<file path="config.mk">
export PLATFORM = asap7
export DESIGN_NAME = updown_counter
export DESIGN_NICKNAME = d
export VERILOG_FILES = /design/src/rtl/updown_counter.sv
export SDC_FILE = /design/constraint.sdc
export NUM_CORES = 1
export LEC_CHECK = 0
export ABC_AREA = 0
export BUFFER_PORTS_ARGS = -buffer_cell BUFx4_ASAP7_75t_R
export CORE_UTILIZATION = 40
export CORNER = BC
export DETAILED_ROUTE_END_ITERATION = 6
export PLACE_DENSITY_LB_ADDON = 0.1
export REMOVE_ABC_BUFFERS = 1
export SLEW_MARGIN = 20
export SYNTH_ARGS = -nofsm -noshare
export SYNTH_HDL_FRONTEND = slang
export SYNTH_SLANG_ARGS = --single-unit
</file>
<file path="constraint.sdc">
# times in ps, capacitances in fF
create_clock -name clk -period 490 [get_ports clk]
set_input_delay 98 -clock clk [delete_from_list [all_inputs] [get_ports clk]]
set_output_delay 98 -clock clk [all_outputs]
set_load 0.5 [all_outputs]
</file>
<file path="src/rtl/updown_counter.sv">
// updown_counter: parametrised up/down counter with load, direction control,
// wrap / saturate / one-shot terminal modes and a registered terminal flag.
// Optional input prescaler compiled in with `define UPDOWN_COUNTER_PRESCALE_EN.
module updown_counter #(
   parameter int WIDTH   = 16,
   parameter int PRESC_W = 4
) (
   input  logic               clk,
   input  logic               reset,
   input  logic               en,
   input  logic               up,
   input  logic [1:0]         mode,
   input  logic               load,
   input  logic [WIDTH-1:0]   load_val,
`ifdef UPDOWN_COUNTER_PRESCALE_EN
   input  logic [PRESC_W-1:0] presc_div,
`endif
   output logic [WIDTH-1:0]   count,
   output logic               done,
   output logic               running
);

   localparam logic [1:0] MODE_WRAP    = 2'd0;
   localparam logic [1:0] MODE_SAT     = 2'd1;
   localparam logic [1:0] MODE_ONESHOT = 2'd2;

   typedef enum logic [1:0] {
      S_IDLE = 2'd0,
      S_RUN  = 2'd1,
      S_HALT = 2'd2
   } os_state_t;

   os_state_t        state, state_nxt;
   logic [WIDTH-1:0] cnt_nxt;
   logic             done_nxt;
   logic [WIDTH-1:0] term;
   logic [WIDTH-1:0] stepped;
   logic             at_term;
   logic             oneshot;
   logic             tick;
   logic             step;

`ifdef UPDOWN_COUNTER_PRESCALE_EN
   logic [PRESC_W-1:0] presc, presc_nxt;

   // A tick fires on the enabled cycle where the prescaler matches the divisor
   assign tick = (presc == presc_div);

   // Prescaler advances only on enabled cycles; load restarts the divide period
   always_comb begin
      presc_nxt = presc;
      if (load)
         presc_nxt = '0;
      else if (en)
         presc_nxt = tick ? '0 : presc + 1'b1;
   end

   // Prescaler register
   always_ff @(posedge clk) begin
      if (reset) presc <= '0;
      else       presc <= presc_nxt;
   end
`else
   assign tick = 1'b1;
`endif

   assign term    = up ? '1 : '0;
   assign at_term = (count == term);
   assign stepped = up ? count + 1'b1 : count - 1'b1;
   assign oneshot = (mode == MODE_ONESHOT);
   // One-shot only counts while armed; other modes count whenever enabled
   assign step    = en & tick & (~oneshot | (state == S_RUN));
   assign running = (state == S_RUN);

   // Next count / flag / one-shot state; load wins over any step
   always_comb begin
      cnt_nxt   = count;
      done_nxt  = 1'b0;
      state_nxt = S_IDLE;
      if (load) begin
         cnt_nxt   = load_val;
         state_nxt = oneshot ? S_RUN : S_IDLE;
      end else begin
         case (mode)
            MODE_SAT: begin
               // compare before update so a step at the terminal holds
               if (step && !at_term) cnt_nxt = stepped;
               done_nxt = (cnt_nxt == term);
            end
            MODE_ONESHOT: begin
               case (state)
                  S_RUN: begin
                     state_nxt = S_RUN;
                     if (step) begin
                        // a run loaded at the terminal halts without moving
                        if (!at_term) cnt_nxt = stepped;
                        if (cnt_nxt == term) begin
                           state_nxt = S_HALT;
                           done_nxt  = 1'b1;
                        end
                     end
                  end
                  S_HALT: begin
                     state_nxt = S_HALT;
                     done_nxt  = 1'b1;
                  end
                  default: state_nxt = S_IDLE;
               endcase
            end
            default: begin
               // wrap (and reserved): one-cycle pulse when a step lands on T
               if (step) begin
                  cnt_nxt  = stepped;
                  done_nxt = (stepped == term);
               end
            end
         endcase
      end
   end

   // Count, flag and one-shot state registers
   always_ff @(posedge clk) begin
      if (reset) begin
         count <= '0;
         done  <= 1'b0;
         state <= S_IDLE;
      end else begin
         count <= cnt_nxt;
         done  <= done_nxt;
         state <= state_nxt;
      end
   end

endmodule
</file>
==> results of run 1 <==
path summary, 6_finish.rpt:
kind | end | cells after the start | slack [ps]
setup / recovery | count[3] | 11 | 101
hold / removal | state[1] | 2 | 51
setup reg to reg | state[0] | 11 | 126
hold reg to reg | state[1] | 2 | 51
state kept, by name, indices dropped and copies added, names as in the netlist:
| register | count |
|---|---|
| count | 16 |
| done | 1 |
| state | 2 |
report_power, final:
part	total (mW)	switching [mW]	leakage [nW]	internal, mW
clock	0.0381	0.0208	0.272	0.0174
combinational	0.215	0.101	31.3	0.114
sequential	0.0814	0.0162	3.06	0.0652
cells in the final DEF, fill, tap and decap left out, types with 5 or more instances in the layout:
master	Yosys	layout
AND2x2	33	33
AND3x1	16	16
AND4x1	13	13
AND5x1	9	9
AO21x1	28	28
AO22x1	5	5
BUFx3	9	5
BUFx4	0	43
DFFHQNx1	19	19
INVx1	20	20
INVx2	6	6
NAND2x1	22	22
NAND3x1	7	7
NOR2x1	7	7
OA211x2	37	37
OA21x2	35	35
OAI21x1	7	7
OR2x2	9	9
OR3x1	38	38
OR4x1	15	15
OR5x1	17	17
XNOR2x2	22	22
cells by family after synthesis:
group / count (synthesis)
AND/OR/NAND/NOR: 188
buffers and inverters: 67
XOR/XNOR: 25
AO/OA/AOI/OAI: 134
adder cells (fa/ha/maj): 1
flip-flops: 19
metal layers:
layer	vias to the layer above	GRT usage	routed length, µm
M4	40	0.01125	104
M2	2519	0.2513	585
M7	-	0	0
M3	312	0.1924	652
M1	1655	-	-
M5	0	0.02101	33
M6	0	0	0
worst max-delay path, stage by stage:
cell and delay (ps):
BUFx4 25, BUFx3 45, OR5x1 44, AOI22x1 21
AND3x2 43, NAND2x1 27, OA211x2 35, OR3x1 20
OA211x2 27, AO21x1 16, AND2x2 14
area by class of cell:
cell class	instances	area [µm²]	area share
multi-input combinational	348	37.94	0.7274
sequential	19	5.540	0.1062
timing repair buffer	46	4.666	0.08946
tap	80	2.333	0.04473
inverter	27	1.298	0.02488
clock buffer	4	0.3791	0.007269
==> results.yml, run 1 <==
critical_path:
  crit_type: "in2reg"
  r2r-start: "count[1]"
  required_ps: 529
  cp-end-kind: "flop"
  startpoint: "up"
  crit_fanout: 42
  worstPathArrival_ps: 428
  critPathLaunchType: "input pin"
yosys:
  avgSynthCellArea_um2: 0.1107
  yosysTopAreaCellShare: 0.1153
  synth_comb_area_leader: "simple AND/OR/NAND/NOR gates"
  yosys-top-cells-area: "DFFHQNx1 (12%), OA211x2 (9.0%), OA21x2 (7.4%), XNOR2x2 (7.3%), OR3x1 (6.9%)"
  synthXorXnorAreaFrac: 0.08346
  yosys_warnings: 1
  ys_ff_latch: 19
  synth.distinct_cells: 36
  synth_common_cells: "OR3x1 (38), OA211x2 (37), OA21x2 (35), AND2x2 (33)"
  synth_most_common_cell: "OR3x1"
  ys_seq_area_frac: 0.1153
  synth-simple-area-share: 0.3791
  ys.flop_type: "DFFHQNx1"
  yosys.area.top_type: "DFFHQNx1"
  syn_area_um2: 48.04
  async_flop_share: 0
  yosys.area_share.adder: 0.004249
  synthCells: 434
  synth-compound-area-share: 0.3229
clocking:
  htree_levels: 1
  tritoncts: "built"
  cts_root_buffer: "BUFx4"
  cts_num_sinks: 19
  post-cts-setup-buffers: 0
  path_clk_slew_ps: 17
  cts_buffers: 3
  clockBufferDepth: 2
  insertion_delay_ps: 41
  ctsResizeCount: 0
  holdBufCountCts: 0
power:
  total_power_mw: 0.3344
  p_per_area_nw_per_um2: 6411
  leakagePower_nw: 34.62
  vdd_drop_max_mv: 2.343
route:
  first_iter_violations: 143
  ant_nets: 0
  viasPerCell: 8.637
  post_drt_wl_per_cell_um: 2.626
  drt_wl_total_um: 1376
  remaining_drc_errors: 0
  num_vias: 4526
  drt-pass1-iter-count: 4
job:
  cap_violations: 0
placement:
  dp_hpwl_um: 1015
  place_inst: 520
  io_buffer_count: 40
  dpl_cell_area_um2: 51.77
  place_ws_ps: 59.75
  place.gp.congestion: 0.6010
final_layout:
  final_nets: 469
  final_util: 0.4427
  areaGrowthSynthToFinish_pct: 8.559
  fin_cells: 524
  final_cell_area_um2: 52.15
  antenna_cells: 0
  fill_cells: 665
  drive_above_1_share: 0.4595
timing:
  layout_min_cycle_time_ps: 388.6
  fin_crit_sh: 0.7930
  hold_violations: 0
  max_freq_ghz: 2.574
  worstMarginPinSlew_ps: 104.1
  relSlewSlack: 0.6746
  holdWs_ps: 51.12
  rsz0062_at_grt: "no"
  tns_ps: 0
  finalClockSkew_ps: 2.457
  fin_ws_ps: 101.4
  setup_viol: 0
  drv_slew: 0
floorplan:
  row_count: 40
  die_area_um2: 167.9
  die_w_um: 12.96
  coreArea_um2: 117.8
  die_h_um: 12.96
  num_io_pins: 41
  start_util: 0.4078
grt:
  grt_first_pass_wirelength_um: 2099
  grt_pass1_vias: 3953
  grt_overflow_total: 0
  grt_max_degree: 43
  track_usage: 0.09825
run_status:
  status: "finished, final reports clean"
hold_path:
  hp-class: "reg2reg"
  min-delay-start: "state[1]"
(Power assumes the default switching activity.)
==> run 2: changes to the inputs <==
clock period = 360 ps   (was 490 ps; I/O delays follow)
==> run 2 against run 1 <==
Effect of this change: sequential share of layout area shrank 0.66 points; highest routed layer unchanged; via count grew 2.2%; critical endpoint is now count[6]; clock skew shrank 0.66 ps; cell count grew 6.9%; critical path depth is the same.
==> results.yml, run 2 (synthesis results as in run 1) <==
power:
  power.switching_mw: 0.1945
  p_clk_frac: 0.108
  vdd_drop_max_mv: 2.861
  leakagePower_nw: 37.59
  p_sw_frac: 0.3981
  internal_power_mw: 0.2941
  power_frac_seq: 0.222
  p_per_area_nw_per_um2: 8790
  power_frac_comb: 0.670
clocking:
  post-cts-setup-buffers: 0
  cts_buffers: 3
  holdBufCountCts: 0
  ctsResizeCount: 0
  insertion_delay_ps: 40
  path_clk_slew_ps: 18
  cts_root_buffer: "BUFx4"
  clockBufferDepth: 2
  htree_levels: 1
  tritoncts: "built"
  cts_num_sinks: 19
floorplan:
  start_util: 0.4078
  die_h_um: 12.96
  die_w_um: 12.96
  num_io_pins: 41
  coreArea_um2: 117.8
  die_area_um2: 167.9
  row_count: 40
timing:
  max_freq_ghz: 3.112
  rsz0062_at_grt: "no"
  fin_crit_sh: 0.8927
  hold_violations: 0
  drv_slew: 0
  fin_ws_ps: 38.62
  layout_min_cycle_time_ps: 321.4
  setup_viol: 0
  relSlewSlack: 0.6987
  finalClockSkew_ps: 1.793
  worstMarginPinSlew_ps: 96.43
route:
  route.m4.wl_um: 109
  wl_m3_um: 702
  viasPerCell: 8.259
  drt-pass1-iter-count: 3
  first_iter_violations: 137
  drt_wl_total_um: 1442
  m2_length_um: 591
  remaining_drc_errors: 0
  num_vias: 4625
  ant_nets: 0
  post_drt_wl_per_cell_um: 2.575
placement:
  io_buffer_count: 40
  dp_hpwl_um: 1083
  place_ws_ps: 7.838
  place_inst: 556
  place.gp.congestion: 0.5979
critical_path:
  slowest_delay_ps: 55
  crit_fanout: 12
  critPathLaunchType: "flop"
  crit_type: "reg2reg"
  required_ps: 388
  crit_family: "compound AO/OA/AOI/OAI gates"
  path_cells: "BUFx3 -> INVx2 -> OR5x1 -> AO22x1 -> OA21x2 -> BUFx3 -> OR3x1 -> OA211x2 -> OR3x1 -> OA211x2 -> AOI211x1"
  crit_buf_inv: 3
  worstPathArrival_ps: 350
  startpoint: "count[0]"
  r2r-start: "count[0]"
  slowest_stage: "DFFHQNx1"
  cp-end-kind: "flop"
grt:
  grt_pass1_vias: 3970
  grt_overflow_total: 0
  grt_max_degree: 23
  track_usage: 0.1029
  grt_first_pass_wirelength_um: 2160
final_layout:
  areaGrowthSynthToFinish_pct: 15.72
  largest_reg_flops: 16
  final_nets: 505
  largest-register: "count"
  final_common_cell: "BUFx4"
  mostFrequentLayoutCells: "BUFx4 (43), OR3x1 (38), OA211x2 (37)"
  fin_cells: 560
  drive_above_1_share: 0.5000
  fill_cells: 657
  antenna_cells: 0
  final_util: 0.4719
  largest_registers: "count (16), state (2), done (1)"
hold_path:
  hp-class: "in2reg"
  min-delay-start: "reset"
job:
  cap_violations: 0
run_status:
  status: "finished, final reports clean"
-- run 2: layout make-up --
class	instances	area, µm²	area share
Multi-Input combinational cell	348	37.94	0.6824
Sequential cell	19	5.540	0.09966
Timing Repair Buffer	82	8.106	0.1458
Inverter	27	1.298	0.02334
Clock buffer	4	0.3791	0.006819
Tap cell	80	2.333	0.04196
-- run 2: layer usage --
metal / share of wire / vias up / global-route usage
M6: 0 / 0 / 0
M1: - / 1728 / -
M4: 0.076 / 42 / 0.008615
M5: 0.026 / 0 / 0.02299
M7: 0 / - / 0
M2: 0.41 / 2556 / 0.2589
M3: 0.49 / 299 / 0.2069
-- run 2: power groups by stage --
stage / registers (mW) / logic [mW] / clock network [mW]
after floorplan: 0.111 / 0.229 / 0
after global placement: 0.111 / 0.325 / 0
after detailed placement: 0.111 / 0.325 / 0
after CTS: 0.108 / 0.326 / 0.0540
after global routing: 0.109 / 0.339 / 0.0570
final: 0.108 / 0.327 / 0.0529
-- run 2: through the flow --
step	hold slack [ps]	cell area (µm²)	setup TNS, ps	total power [mW]
finish	45.29	55.59	0	0.4887
global route	44.58	55.59	0	0.5055
global placement	51.90	55.21	0	0.4360
detailed placement	50.92	55.21	0	0.4362
floorplan	48.38	44.78	-24.90	0.3399
CTS	44.21	55.59	0	0.4880
-- run 2: final timing paths --
| kind | to | slack (ps) | cells past startpoint |
|---|---|---|---|
| worst min register to register | state[1] | 51 | 2 |
| worst min-delay path | count[6] | 45 | 2 |
| worst max register to register | count[6] | 39 | 11 |
| worst max-delay path | count[6] | 39 | 11 |
